===== src/rtl/l1i_fetch_arbiter.sv =====
// l1i_fetch_arbiter: shares the single L1I read port between branch-predictor
// demand misses and the next-line prefetcher, keeping at most one line
// request in flight and squashing it on a misprediction flush.
//
// Handshake semantics: a transfer happens on a clock edge where valid and
// ready are both high. On the requester side, ready is combinational and is
// only offered in IDLE. On the L1I side, l1i_req_valid is registered, is held
// with a stable address until l1i_req_ready, and is never retracted.
module l1i_fetch_arbiter #(
  parameter int ADDR_WIDTH   = 64,
  parameter int LINE_BYTES   = 64,
  parameter int STARVE_LIMIT = 4
) (
  input  logic                    clk_in,
  input  logic                    rst_N_in,
  input  logic                    bp_req_valid,
  input  logic [ADDR_WIDTH-1:0]   bp_req_addr,
  output logic                    bp_req_ready,
  input  logic                    pf_req_valid,
  input  logic [ADDR_WIDTH-1:0]   pf_req_addr,
  output logic                    pf_req_ready,
  input  logic                    flush_in,
  output logic                    l1i_req_valid,
  output logic [ADDR_WIDTH-1:0]   l1i_req_addr,
  input  logic                    l1i_req_ready,
  input  logic                    l1i_resp_valid,
  input  logic [LINE_BYTES*8-1:0] l1i_resp_data,
  output logic                    bp_resp_valid,
  output logic                    pf_resp_valid,
  output logic [LINE_BYTES*8-1:0] resp_data,
  output logic                    busy,
  output logic [1:0]              state_dbg
);

  typedef enum logic [1:0] {
    IDLE     = 2'd0,
    ISSUE    = 2'd1,
    INFLIGHT = 2'd2
  } state_t;

  // Low line-offset bits, cleared when a request address is captured.
  localparam logic [ADDR_WIDTH-1:0] OFFSET_MASK = ADDR_WIDTH'(LINE_BYTES - 1);
  localparam logic [3:0]            STARVE_MAX  = 4'(STARVE_LIMIT);

  state_t                  state_q, state_nxt;
  logic [ADDR_WIDTH-1:0]   addr_q;
  logic                    owner_q;      // 0: branch predictor, 1: prefetcher
  logic                    stale_q;
  logic [3:0]              starve_q;
  logic                    bp_resp_q, pf_resp_q;
  logic [LINE_BYTES*8-1:0] resp_data_q;

  logic force_pf;
  logic grant_bp, grant_pf;
  logic set_stale;
  logic deliver;

  assign force_pf = (starve_q == STARVE_MAX);

  // Next-state, grant and delivery decisions; defaults first.
  always_comb begin
    state_nxt = state_q;
    grant_bp  = 1'b0;
    grant_pf  = 1'b0;
    set_stale = 1'b0;
    deliver   = 1'b0;
    case (state_q)
      IDLE: begin
        if (rst_N_in && !flush_in) begin
          grant_bp = bp_req_valid & ~force_pf;
          grant_pf = pf_req_valid & (force_pf | ~bp_req_valid);
          if (grant_bp || grant_pf) state_nxt = ISSUE;
        end
      end
      ISSUE: begin
        set_stale = flush_in;
        if (l1i_req_ready) state_nxt = INFLIGHT;
      end
      INFLIGHT: begin
        set_stale = flush_in;
        if (l1i_resp_valid) begin
          state_nxt = IDLE;
          deliver   = ~stale_q & ~flush_in;
        end
      end
      default: state_nxt = IDLE;
    endcase
  end

  // State register.
  always_ff @(posedge clk_in or negedge rst_N_in) begin
    if (!rst_N_in) state_q <= IDLE;
    else           state_q <= state_nxt;
  end

  // Request capture (address, owner) and the stale flag for squashed work.
  always_ff @(posedge clk_in or negedge rst_N_in) begin
    if (!rst_N_in) begin
      addr_q  <= '0;
      owner_q <= 1'b0;
      stale_q <= 1'b0;
    end else if (grant_bp || grant_pf) begin
      addr_q  <= (grant_bp ? bp_req_addr : pf_req_addr) & ~OFFSET_MASK;
      owner_q <= grant_pf;
      stale_q <= 1'b0;
    end else if (set_stale) begin
      stale_q <= 1'b1;
    end
  end

  // Count consecutive prefetch losses; only IDLE cycles move the counter.
  always_ff @(posedge clk_in or negedge rst_N_in) begin
    if (!rst_N_in) begin
      starve_q <= '0;
    end else if (state_q == IDLE) begin
      if (grant_pf || !pf_req_valid)             starve_q <= '0;
      else if (grant_bp && starve_q != STARVE_MAX) starve_q <= starve_q + 4'd1;
    end
  end

  // Registered response: one-cycle pulse to the owner, data held between pulses.
  always_ff @(posedge clk_in or negedge rst_N_in) begin
    if (!rst_N_in) begin
      bp_resp_q   <= 1'b0;
      pf_resp_q   <= 1'b0;
      resp_data_q <= '0;
    end else begin
      bp_resp_q <= deliver & ~owner_q;
      pf_resp_q <= deliver & owner_q;
      if (deliver) resp_data_q <= l1i_resp_data;
    end
  end

  assign bp_req_ready  = grant_bp;
  assign pf_req_ready  = grant_pf;
  assign l1i_req_valid = (state_q == ISSUE);
  assign l1i_req_addr  = addr_q;
  assign bp_resp_valid = bp_resp_q;
  assign pf_resp_valid = pf_resp_q;
  assign resp_data     = resp_data_q;
  assign busy          = (state_q != IDLE);
  assign state_dbg     = state_q;

endmodule


===== config.mk =====
export PLATFORM = asap7
export DESIGN_NAME = l1i_fetch_arbiter
export DESIGN_NICKNAME = d
export VERILOG_FILES = /design/src/rtl/l1i_fetch_arbiter.sv
export SDC_FILE = /design/constraint.sdc
export NUM_CORES = 1
export LEC_CHECK = 0
export BUFFER_PORTS_ARGS = -buffer_cell BUFx2_ASAP7_75t_R
export CAP_MARGIN = 20
export CORE_AREA = 0.5 0.5 41.5 41.7
export CORNER = WC
export DETAILED_ROUTE_END_ITERATION = 10
export DIE_AREA = 0 0 42 42.2
export SYNTH_ARGS = -nofsm -noshare
export SYNTH_HDL_FRONTEND = slang
export SYNTH_SLANG_ARGS = --single-unit

===== constraint.sdc =====
# times in ps, capacitances in fF
create_clock -name clk_in -period 430 [get_ports clk_in]
set_input_delay 21.5 -clock clk_in [delete_from_list [all_inputs] [get_ports clk_in]]
set_output_delay 21.5 -clock clk_in [all_outputs]
set_load 1 [all_outputs]

---- Word-level counts from Yosys, hierarchy flattened ----
Index checks and enable logic that the tools add are counted.
W data, S select, Z words.
storage, ports and cells
  register bits ........................... 580
  latch bits .............................. 0
  memory bits (writable) .................. 0
  bits in read-only memories .............. 0
  bits of input ports ..................... 647
  output and inout port bits .............. 584
  word-level logic and storage cells ...... 59
  memories ................................ 0
cells by class
  add/sub/neg operators ................... 1
  $mul .................................... 0
  div/mod/pow operators ................... 0
  magnitude comparators ................... 0
  equality and inequality tests ........... 8
  shift operators ......................... 0
  muxes and demuxes ....................... 17
  bitwise logic cells ..................... 11
  reduce and logical (&&, ||, !) cells .... 14
operators with widths
  kind                   count
  $mux W64               1
  $mux W1                9
  $mux W2                4
  $mux W4                2
  $ne A2 B2 Y1 const B   3
  $pmux W2 S3            1
  $reduce_bool A2 Y1     3
  $and A1 B1 Y1          5
  $not A1 Y1             5
  $add A4 B1 Y4 const B  1
  $eq A4 B3 Y1 const B   1
  $ne A4 B3 Y1 const B   1
  $reduce_and A4 Y1      1
  $logic_or A1 B1 Y1     3
  $eq A2 B1 Y1 const B   1
  $eq A2 B2 Y1 const B   1
  $logic_and A1 B1 Y1    2
  $logic_not A1 Y1       2
  $logic_not A2 Y1       1
  $ne A2 B1 Y1 const B   1
  $reduce_and A2 Y1      1
  $reduce_or A2 Y1       1
  $or A1 B1 Y1           1

---- Logic depth before layout (Yosys ltp) ----
Gate-level depths: netlist (run 1).
  depth after elaboration ................. 8
  mapped depth ............................ 7
  mapped depth without buffers ............ 5

---- Least setup slack after synthesis (run 1) ----
OpenSTA, ideal clock, no wires.
  kind .................................... reg-to-reg
  start point ............................. reg starve_q[0]
  end point ............................... reg addr_q[42], in the netlist l1i_req_addr[42]
  setup time .............................. 41.0 ps
  arrival ................................. 379.9 ps
  required time ........................... 389.0 ps
  path slack .............................. 9.1 ps
  stages on the path, launching flop included .. 8
  path buffers ............................ 3
  clock period less this slack ............ 420.9 ps
  cell sequence ........................... DFFASRHQNx1 > NAND2x1 > OA31x2 > BUFx2 > BUFx3 > BUFx3 > AOI22x1 > OAI22x1
between the ends
  word-level cells in the longest chain between the ends .. 6
  elaborated cells on any way between the ends .. 11
  those cells by class .................... eq/ne (1); mux (5); bitwise (4); reduce/logical (1)
ends and longest elaborated chain
  item                                                   line      source
  from (decl)                                            49        logic [3:0] starve_q;
  from (signal assigned)                                 117       else if (grant_bp && starve_q != STARVE_MAX) starve_q <= starve_q + 4'd1;
  $eq A4 B3 Y1 *                                         58        assign force_pf = (starve_q == STARVE_MAX);
  $or A1 B1 Y1 / $not A1 Y1 (equally long branches)      71, 70
  $and A1 B1 Y1, on equally long branches                71, 70
  $mux W1                                                69        if (rst_N_in && !flush_in) begin
  $mux W1                                                67        case (state_q)
  $logic_or A1 B1 Y1 / $mux W64 (equally long branches)  102, 103
  to (signal assigned)                                   103       addr_q <= (grant_bp ? bp_req_addr : pf_req_addr) & ~OFFSET_MASK;
  to (decl)                                              46        logic [ADDR_WIDTH-1:0] addr_q;
Mark *: on every way between the ends. The rest lies on a longest branch, timed or not.
A chain may end at the register's enable or synchronous reset.

---- Worst setup path in the final report (run 1) ----
  start point ............................. reg state_q[1], in the netlist state_dbg[1]
  end point ............................... reg resp_data_q[133], in the netlist resp_data[133]
between the ends
  word-level cells in the longest chain between the ends .. 2
ends and longest elaborated chain
  item                    line  source
  from (decl)             45    state_t state_q, state_nxt;
  from (signal assigned)  93    else state_q <= state_nxt;
  $eq A2 B2 Y1            67
  $mux W1                 67
  to (signal assigned)    130   if (deliver) resp_data_q <= l1i_resp_data;
  to (decl)               51    logic [LINE_BYTES*8-1:0] resp_data_q;
Every way passes these cells.

==> results of run 1 <==
Yosys cell counts, drive strengths merged:
| cell | count |
|---|---|
| AOI22 | 59 |
| TIEHI | 1 |
| AOI21 | 2 |
| AO21 | 513 |
| AO22 | 1 |
| OR2 | 3 |
| OR3 | 2 |
| INV | 583 |
| OA22 | 1 |
| OR5 | 3 |
| NAND2 | 3 |
| OA21 | 5 |
| AND2 | 516 |
| NOR2 | 3 |
| OR4 | 1 |
| DFFASRHQN | 580 |
| BUF | 148 |
| AO32 | 1 |
| AND4 | 2 |
| AND3 | 2 |
| OA31 | 1 |
| OAI21 | 1 |
| OAI22 | 58 |
| TIELO | 1 |
placed cells by master, fill, tap and decap left out, types with 8 or more instances in the layout:
master,Yosys,final
BUFx5,0,8
AND2x4,0,39
BUFx2,66,3311
TIEHIx1,1,580
AOI22x1,59,59
INVx1,581,580
BUFx16f,0,37
BUFx6f,13,27
DFFASRHQNx1,580,580
AND2x2,516,477
BUFx3,59,10
OAI22x1,58,58
BUFx12f,3,33
AO21x1,513,513
BUFx8,0,12
registers in the layout, indices dropped and copies added (netlist names):
register / count
starve_q: 4
state_dbg: 2
pf_resp_valid: 1
l1i_req_addr: 58
owner_q: 1
stale_q: 1
bp_resp_valid: 1
resp_data: 512
power by group through the flow:
stage | sequential [mW] | clock [mW] | combinational [mW]
6_report | 1.99 | 1.04 | 2.66
5_1_grt | 2.02 | 1.09 | 2.79
4_1_cts | 1.99 | 1.05 | 2.49
3_5_place_dp | 2.01 | 0 | 2.32
3_3_place_gp | 2.00 | 0 | 2.31
2_1_floorplan | 1.99 | 0 | 1.38
worst reg2reg max path: stages (launching register included):
cell and delay [ps]:
DFFASRHQNx1 93, BUFx3 38, INVx2 12, AND2x2 30, AND4x2 77, BUFx16f 50, BUFx12f 78, AO21x1 51
logic make-up after synthesis:
kind of cell           count (synthesis)
AOI/OAI and AO/OA                    642
buffers and inverters                731
DFF                                  580
other                                  2
and+or+nand+nor                      535
path summary, 6_finish.rpt:
| path | slack (ps) | to | cells past startpoint | from |
|---|---|---|---|---|
| setup / recovery | -36 | resp_data[133]$_DFFE_PN0P_ | 7 | state_dbg[1]$_DFFE_PN0P_ |
| hold / removal | -84 | l1i_req_addr[46]$_DFFE_PN0P_ | 3 | bp_req_addr[46] |
| setup reg to reg | -36 | resp_data[133]$_DFFE_PN0P_ | 7 | state_dbg[1]$_DFFE_PN0P_ |
| hold reg to reg | 84 | l1i_req_addr[44]$_DFFE_PN0P_ | 1 | l1i_req_addr[44]$_DFFE_PN0P_ |
| max in group asynchronous | 89 | resp_data[23]$_DFFE_PN0P_ | 7 | rst_N_in |
| min in group asynchronous | 23 | resp_data[143]$_DFFE_PN0P_ | 5 | rst_N_in |
timing repair:
| action | CTS | global route |
|---|---|---|
| setup endpoints to repair | 239 | 545 |
| gates resized for setup | 111 | 44 |
| setup buffers | 13 | 4 |
| endpoints found under the hold margin | 905 | 578 |
| hold buffers | 940 | 1130 |
| pin swaps | 3 | 34 |
| gates cloned | 4 | 2 |
metal layers:
layer  up-vias  track usage (%)
M1       14704                -
M2       21576             19.7
M3        3977             19.0
M4         909             5.88
M5          14             3.64
M6           6            0.106
M7           -                0
area by class of cell:
cell class | instances | share of cell area, %
inverters | 583 | 3.83
multi-input cells | 1177 | 16.9
repair buffers | 3397 | 38.5
clock inverters | 13 | 0.210
tie cells | 586 | 3.84
well taps | 381 | 1.66
flip-flops and latches | 580 | 32.9
clock buffers | 53 | 2.14
==> impl_metrics.tcl, run 1 <==
set metrics [dict create \
    area_growth_pct 80.8 \
    multi_input_area_um2 113 \
    m3_length_mm 7.91 \
    critPathMaxStageDelay_ps 93 \
    critical_path_capture_point_type "flop" \
    yosysWarnings 1 \
    via_per_inst 6.08 \
    antenna_cells 0 \
    detailed_place.area_um2 491 \
    grtUsageTotal_pct 9.76 \
    rows 152 \
    number_of_register_bits_inferred_by_synthesis 580 \
    drc_errors 0 \
    wl_per_cell_um 2.44 \
    dp.final_hpwl_mm 11.8 \
    maxSlewHeadroom_pct 23.6 \
    placed_cells 4615 \
    drt_pre_antenna_iters 4 \
    gpl.final_weighted_congestion 0.628 \
    synth_top_cell_by_area "DFFASRHQNx1" \
    cts.htree.levels 2 \
    synth_simple_gate_area_share_pct 12.7 \
    clock.fmax_mhz 2140 \
    m2_length_mm 5.10 \
    cpMaxStageDelayCell "DFFASRHQNx1" \
    power.density_nw_per_um2 8530 \
    cts-root-buf "BUFx8" \
    drt_iter0_markers 722 \
    cts_inserted_buffers 38 \
    core_region_area_um2 1680 \
    comb_power_share_pct 46.8 \
    netSwitchingFraction_pct 31.9 \
    fill_cells 7323 \
    netlist.area_leader.share_pct 59.5 \
    reg_clk_slew_reported_paths_ps 25 \
    final_min_period_over_clock_period_pct 108 \
    dieHeight_um 42.2 \
    violations_in_the_final_reports "negative hold slack, negative setup slack" \
    postLayoutSetupSlackWorst_ps -36.3 \
    cts_tree "built" \
    tns_ps -6875 \
    critical_path.cell_chain "BUFx3, INVx2, AND2x2, AND4x2, BUFx16f, BUFx12f, AO21x1" \
    share_of_the_synthesized_area_in_compound_gates_ao_oa_aoi_oai_pct 17.2 \
    syn_area_per_cell_um2 0.148 \
    grt_pass1_vias 32013 \
    vias 41186 \
    worst_hold_slack_ps -83.9 \
    start_util_pct 22.0 \
    post_synth_fa_ha_maj_area_fraction_pct 0 \
    grt_max_degree 79 \
    clk_latency_ps 138 \
    grt_setup_unrepaired "yes" \
    power.share.sequential_pct 35.0 \
    leakage_nw 7550 \
    cp_top_family "buffers and inverters" \
    synthesized_area_um2 369 \
    fin_util_pct 39.8 \
    m4_layer_wire_length_in_the_routed_design_mm 2.55 \
    number_of_failing_setup_endpoints_in_the_final_timing_report 477 \
    worst_ep_arrival_time_ps 568 \
    synth.lib_cells_used.distinct 29 \
    post_synth_inst_count 2490 \
    wire_length_of_the_first_global_routing_pass_mm 20.8 \
    holdCritPathClass "primary input to flop" \
    port-buffer-count 1212 \
    finalHoldViolCount 174 \
    max-vdd-ir-drop_mv 3.25 \
    cell_internal_power_dissipation_mw 3.87 \
    final_layout_size_suffix_gt1_share_pct 62.5 \
    place_worst_setup_slack_ps -11.4 \
    worst_margin_pin_slew_ps 244 \
    startpoint_type "flop" \
    power_mw 5.70 \
    detail_route.wirelength_mm 16.5 \
    layout_min_cycle_time_ps 466 \
    design.final.nets 7010 \
    maxCapViolCount 0 \
    power.clock.fraction_pct 18.2 \
    power_switching_mw 1.82 \
    residual_overflow_from_global_routing 0 \
    design_area_um2 668 \
    non_filler_cells_in_the_finished_layout 6770 \
    ys_seq_area_share_pct 59.5 \
    timing.setup.critical_path_class "flop to flop" \
    critical_path_peak_fanout 35 \
    ios 1231 \
    ctsLongestPathBuffers 3 \
    required_ps 532 \
    drv_slew 0 \
    final_antenna_net_count 0 \
    fp.dieW_um 42 \
    synth.area.top_cells "DFFASRHQNx1 (60%), AND2x2 (12%), AO21x1 (12%)" \
    outcome "complete, but fails checks" \
    floorplan.die_area_um2 1770 \
    area.sequential_um2 220 \
    dominant_combinational_cell_family_by_area_after_synthesis "compound AO/OA/AOI/OAI gates" \
    worst-path-buf-inv 4 \
    synthXorXnorAreaFrac_pct 0 \
    tritoncts_num_sinks 580 \
    clock-skew-final_ps 13.4 \
]
Power figures use the tool's default switching activity.
==> run 2: changes to the inputs <==
--- a/config.mk
+++ b/config.mk
@@ -11,6 +11,7 @@
 export CORNER = WC
 export DETAILED_ROUTE_END_ITERATION = 10
 export DIE_AREA = 0 0 42 42.2
+export PLACE_DENSITY_LB_ADDON = 0.1
 export SYNTH_ARGS = -nofsm -noshare
 export SYNTH_HDL_FRONTEND = slang
 export SYNTH_SLANG_ARGS = --single-unit
==> run 2 against run 1 <==
- the run still ends with negative hold slack, negative setup slack unresolved
- combinational power increased by 6%
- maximum frequency decreased by 3.7%
- register-to-register slack got worse by 18 ps
- design area increased by 7.7%
- final cell count increased by 2.8%
- first-iteration DRC count decreased by 20%
- die area unchanged
==> impl_metrics.tcl, run 2 (same netlist as run 1, synthesis figures left out) <==
set metrics [dict create \
    grt_pass1_vias 30858 \
    worst_hold_slack_ps -84.1 \
    required_ps 553 \
    wire_length_of_the_first_global_routing_pass_mm 20.0 \
    outcome "complete, but fails checks" \
    cp_top_family "buffers and inverters" \
    maxCapViolCount 0 \
    critical_path_peak_fanout 8 \
    clock.fmax_mhz 2070 \
    dp.final_hpwl_mm 11.2 \
    grt_setup_unrepaired "yes" \
    floorplan.die_area_um2 1770 \
    fp.dieW_um 42 \
    layout.cells.most_common_list "BUFx2 (3350), INVx1 (581), DFFASRHQNx1 (580), TIEHIx1 (580), AO21x1 (513)" \
    cts_inserted_buffers 39 \
    cts-root-buf "BUFx8" \
    grt_max_degree 73 \
    cts_tree "built" \
    postLayoutSetupSlackWorst_ps -54.1 \
    drt_iter0_markers 576 \
    final_antenna_net_count 0 \
    rr_worst_depth 10 \
    cpMaxStageDelayCell "DFFASRHQNx1" \
    timing.setup.critical_path_class "flop to flop" \
    crit_cells 10 \
    dieHeight_um 42.2 \
    max-vdd-ir-drop_mv 3.18 \
    clock-skew-final_ps 12.7 \
    drv_slew 0 \
    antenna_cells 0 \
    hold_depth 3 \
    worst-path-buf-inv 7 \
    gpl.final_weighted_congestion 0.579 \
    area_growth_pct 94.7 \
    critical_path_capture_point_type "flop" \
    detail_route.wirelength_mm 16.3 \
    residual_overflow_from_global_routing 0 \
    layout_min_cycle_time_ps 484 \
    rows 152 \
    detailed_place.area_um2 493 \
    finalHoldViolCount 157 \
    vias 40081 \
    design.final.nets 7197 \
    tritoncts_num_sinks 580 \
    drc_errors 0 \
    cts.htree.levels 2 \
    core_region_area_um2 1680 \
    holdCritPathClass "primary input to flop" \
    leakage_nw 9370 \
    worst_ep_arrival_time_ps 607 \
    power.density_nw_per_um2 8200 \
    fill_cells 8964 \
    largest_register_ffs 512 \
    wl_per_cell_um 2.34 \
    critPathMaxStageDelay_ps 94 \
    via_per_inst 5.76 \
    design_area_um2 719 \
    grtUsageTotal_pct 9.40 \
    reg_clk_slew_reported_paths_ps 24 \
    violations_in_the_final_reports "negative hold slack, negative setup slack" \
    startpoint_type "flop" \
    worst_margin_pin_slew_ps 250 \
    ios 1231 \
    drt_pre_antenna_iters 5 \
    ctsLongestPathBuffers 3 \
    mostFrequentLayoutCell "BUFx2" \
    critical_path.cell_chain "BUFx3, OR5x2, BUFx3, BUFx6f, BUFx12f, BUFx12f, BUFx12f, BUFx12f, AND2x4, AO21x1" \
    maxSlewHeadroom_pct 22.0 \
    port-buffer-count 1212 \
    final_min_period_over_clock_period_pct 113 \
    final_layout_size_suffix_gt1_share_pct 63.6 \
    number_of_failing_setup_endpoints_in_the_final_timing_report 514 \
    clk_latency_ps 140 \
    start_util_pct 22.0 \
    critical_path.most_common_cell "BUFx12f" \
]
[run 2: cell types whose count changed in the layout (fill, tap and decap cells not counted), sizes merged]
cell,delta
BUF,+197
INV,-9
[run 2: layout make-up]
type / instances / area, µm² / share of cell area [%]
timing repair buffer: 3583 / 297 / 41.2
sequential: 580 / 220 / 30.6
multi-input combinational: 1177 / 124 / 17.2
tie: 586 / 25.6 / 3.56
inverter: 583 / 25.5 / 3.55
clock buffer: 64 / 16.0 / 2.23
tap: 381 / 11.1 / 1.55
clock inverter: 4 / 0.671 / 0.0933
[run 2: worst min-delay path, delay by kind of cell]
family	cells	cell delay, ps
compound gates	2	32
buf+inv	1	24
[run 2: power breakdown]
group / internal, mW / switching, mW / total [mW]
Combinational: 1.66 / 1.16 / 2.83
Sequential: 1.82 / 0.158 / 1.98
Clock: 0.610 / 0.482 / 1.09
[run 2: path summary, 6_finish.rpt]
path | from | endpoint | slack (ps)
worst min register to register | l1i_req_addr[15]$_DFFE_PN0P_ | l1i_req_addr[15]$_DFFE_PN0P_ | 83
worst max register to register | state_dbg[1]$_DFFE_PN0P_ | resp_data[150]$_DFFE_PN0P_ | -54
max in group asynchronous | rst_N_in | l1i_req_addr[22]$_DFFE_PN0P_ | 50
worst min-delay path | pf_req_addr[26] | l1i_req_addr[26]$_DFFE_PN0P_ | -84
worst max-delay path | state_dbg[1]$_DFFE_PN0P_ | resp_data[150]$_DFFE_PN0P_ | -54
min in group asynchronous | rst_N_in | resp_data[204]$_DFFE_PN0P_ | 28
[run 2: layer usage]
layer  GRT usage [%]  wire, µm  vias up
M2              20.4      5990    21796
M6                 0         0        0
M4              5.24      1950      709
M1                 -         -    15079
M3              17.5      7640     2495
M5              3.40       697        2
M7                 0         0        -
[run 2: per-stage QoR]
step | setup slack [ps] | TNS [ps] | instances | util [%] | total power, mW
2_1_floorplan | 9.10 | 0 | 3074 | - | 3.37
3_3_place_gp | -1.47 | -12.5 | 4626 | 29.3 | 4.31
3_5_place_dp | -6.46 | -125 | 4626 | 29.3 | 4.31
4_1_cts | -45.4 | -285 | 5642 | 34.5 | 5.53
5_1_grt | -61.7 | -22285 | 6958 | 42.8 | 6.13
6_report | -54.1 | -16871 | 6958 | 42.8 | 5.90
[run 2: repair_timing]
item                       4_1_cts  5_1_grt
setup buffers                    6       66
hold buffers                   942     1161
resized for setup               50      674
setup endpoints to repair      187      497
cloned                           0       92
hold endpoints to repair       942      578
pin swaps                        2      158
==> run 3: changes to the inputs <==
--- a/config.mk
+++ b/config.mk
@@ -11,7 +11,7 @@
 export CORNER = WC
 export DETAILED_ROUTE_END_ITERATION = 10
 export DIE_AREA = 0 0 42 42.2
-export PLACE_DENSITY_LB_ADDON = 0.1
+export PLACE_DENSITY = 0.46
 export SYNTH_ARGS = -nofsm -noshare
 export SYNTH_HDL_FRONTEND = slang
 export SYNTH_SLANG_ARGS = --single-unit
==> run 3 against run 2 <==
- the flow still finishes with violations (negative hold slack, negative setup slack)
- maximum frequency increased by 3.9%
- clock power decreased by 6%
- register-to-register slack improved by 18 ps
- sequential power about the same
- clock-buffer cell count decreased by 9
- global-route usage decreased by 0.18 points
- clock skew increased by 2.4 ps
- sequential cell count unchanged
- total power decreased by 5.2%
- combinational power decreased by 8.8%
- via count decreased by 0.98%
- largest power group unchanged
==> impl_metrics.tcl, run 3 (same netlist as run 1, synthesis figures left out) <==
set metrics [dict create \
    worst_hold_slack_ps -87.1 \
    detail_route.wirelength_mm 15.3 \
    vias 39687 \
    mostFrequentLayoutCell "BUFx2" \
    cts_tree "built" \
    rows 152 \
    start_util_pct 22.0 \
    final_min_period_over_clock_period_pct 108 \
    grt_max_degree 79 \
    wire_length_of_the_first_global_routing_pass_mm 19.9 \
    cts-root-buf "BUFx8" \
    required_ps 553 \
    core_region_area_um2 1680 \
    drt_iter0_markers 621 \
    leakage_nw 7670 \
    layout_min_cycle_time_ps 466 \
    design.final.nets 7026 \
    reg_clk_slew_reported_paths_ps 24 \
    largest_register_ffs 512 \
    final_antenna_net_count 0 \
    grt_setup_unrepaired "yes" \
    worst_margin_pin_slew_ps 294 \
    via_per_inst 5.85 \
    drc_errors 0 \
    area_growth_pct 80.9 \
    timing.setup.critical_path_class "flop to flop" \
    m2_length_mm 5.19 \
    floorplan.die_area_um2 1770 \
    clock.fmax_mhz 2150 \
    postLayoutSetupSlackWorst_ps -35.8 \
    antenna_cells 0 \
    number_of_failing_setup_endpoints_in_the_final_timing_report 538 \
    clk_latency_ps 140 \
    top_layer "M6" \
    wl_per_cell_um 2.25 \
    drt_pre_antenna_iters 3 \
    violations_in_the_final_reports "negative hold slack, negative setup slack" \
    clock-skew-final_ps 15.1 \
    residual_overflow_from_global_routing 0 \
    critical_path_peak_fanout 32 \
    cts.htree.levels 2 \
    final_layout_size_suffix_gt1_share_pct 62.6 \
    dp.final_hpwl_mm 11.0 \
    design_area_um2 668 \
    tritoncts_num_sinks 580 \
    holdCritPathClass "primary input to flop" \
    rr_worst_depth 6 \
    drv_slew 0 \
    port-buffer-count 1212 \
    worst_ep_arrival_time_ps 589 \
    power.density_nw_per_um2 8370 \
    finalHoldViolCount 176 \
    ios 1231 \
    cts_inserted_buffers 38 \
    detailed_place.area_um2 491 \
    maxSlewHeadroom_pct 8.05 \
    m3_length_mm 7.30 \
    outcome "complete, but fails checks" \
    m4_layer_wire_length_in_the_routed_design_mm 2.02 \
    hold_depth 3 \
    dieHeight_um 42.2 \
    ctsLongestPathBuffers 3 \
    layout.cells.most_common_list "BUFx2 (3312), INVx1 (580), DFFASRHQNx1 (580), TIEHIx1 (580)" \
    fp.dieW_um 42 \
    startpoint_type "flop" \
    fill_cells 8303 \
    grtUsageTotal_pct 9.22 \
    grt_pass1_vias 31356 \
    gpl.final_weighted_congestion 0.591 \
    place_worst_setup_slack_ps -11.5 \
    critical_path_capture_point_type "flop" \
    max-vdd-ir-drop_mv 3.30 \
    maxCapViolCount 0 \
]
-- run 3: changes by cell type in the layout (fill, tap and decap cells not counted), sizes merged --
| cell | before | now |
|---|---|---|
| INV | 586 | 590 |
| BUF | 3647 | 3468 |
-- run 3: final timing paths --
kind / startpoint / to / slack (ps)
max: state_dbg[1]$_DFFE_PN0P_ / resp_data[214]$_DFFE_PN0P_ / -36
max reg2reg: state_dbg[1]$_DFFE_PN0P_ / resp_data[214]$_DFFE_PN0P_ / -36
min: pf_req_addr[15] / l1i_req_addr[15]$_DFFE_PN0P_ / -87
min reg2reg: l1i_req_addr[59]$_DFFE_PN0P_ / l1i_req_addr[59]$_DFFE_PN0P_ / 82
min in group asynchronous: rst_N_in / resp_data[144]$_DFFE_PN0P_ / 43
max in group asynchronous: rst_N_in / resp_data[11]$_DFFE_PN0P_ / 141
-- run 3: through the flow --
step	setup TNS (ps)	instances	power (mW)	utilization (%)
6_report	-8466	6783	5.59	39.8
5_1_grt	-15982	6783	5.81	39.8
4_1_cts	-5657	5623	5.46	34.5
3_5_place_dp	-294	4614	4.30	29.2
3_3_place_gp	-231	4614	4.29	29.2
2_1_floorplan	0	3074	3.37	-
-- run 3: cell type report --
class	count	area, µm²	area share (%)
Timing Repair Buffer	3413	260	38.9
Sequential cell	580	220	32.9
Multi-Input combinational cell	1177	111	16.5
Tie cell	586	25.6	3.84
Inverter	583	25.5	3.82
Clock buffer	55	14.4	2.15
Tap cell	381	11.1	1.66
Clock inverter	8	0.977	0.146
-- run 3: what timing repair did --
action | 4_1_cts | 5_1_grt
endpoints found under the setup margin | 381 | 566
setup buffers | 6 | 15
hold buffers | 938 | 1131
endpoints found under the hold margin | 838 | 838
resized for setup | 67 | 69
pin swaps | 35 | 53
gates cloned | 2 | 14
-- run 3: report_power, final --
| group | switching [mW] | internal (mW) | total (mW) |
|---|---|---|---|
| sequential | 0.161 | 1.82 | 1.98 |
| clock | 0.476 | 0.554 | 1.03 |
| combinational | 1.10 | 1.47 | 2.58 |
-- run 3: critical path: stages, from the launching register on --
cell	delay, ps
DFFASRHQNx1	95
BUFx3	40
OR5x2	95
BUFx12f	40
BUFx6f	55
AND2x2	50
AO21x1	35
-- run 3: layer usage --
layer | track usage [%] | up-vias
M1 | - | 14733
M2 | 19.1 | 21164
M3 | 18.0 | 2996
M4 | 5.07 | 792
M5 | 3.30 | 2
M6 | 0 | 0
M7 | 0 | -
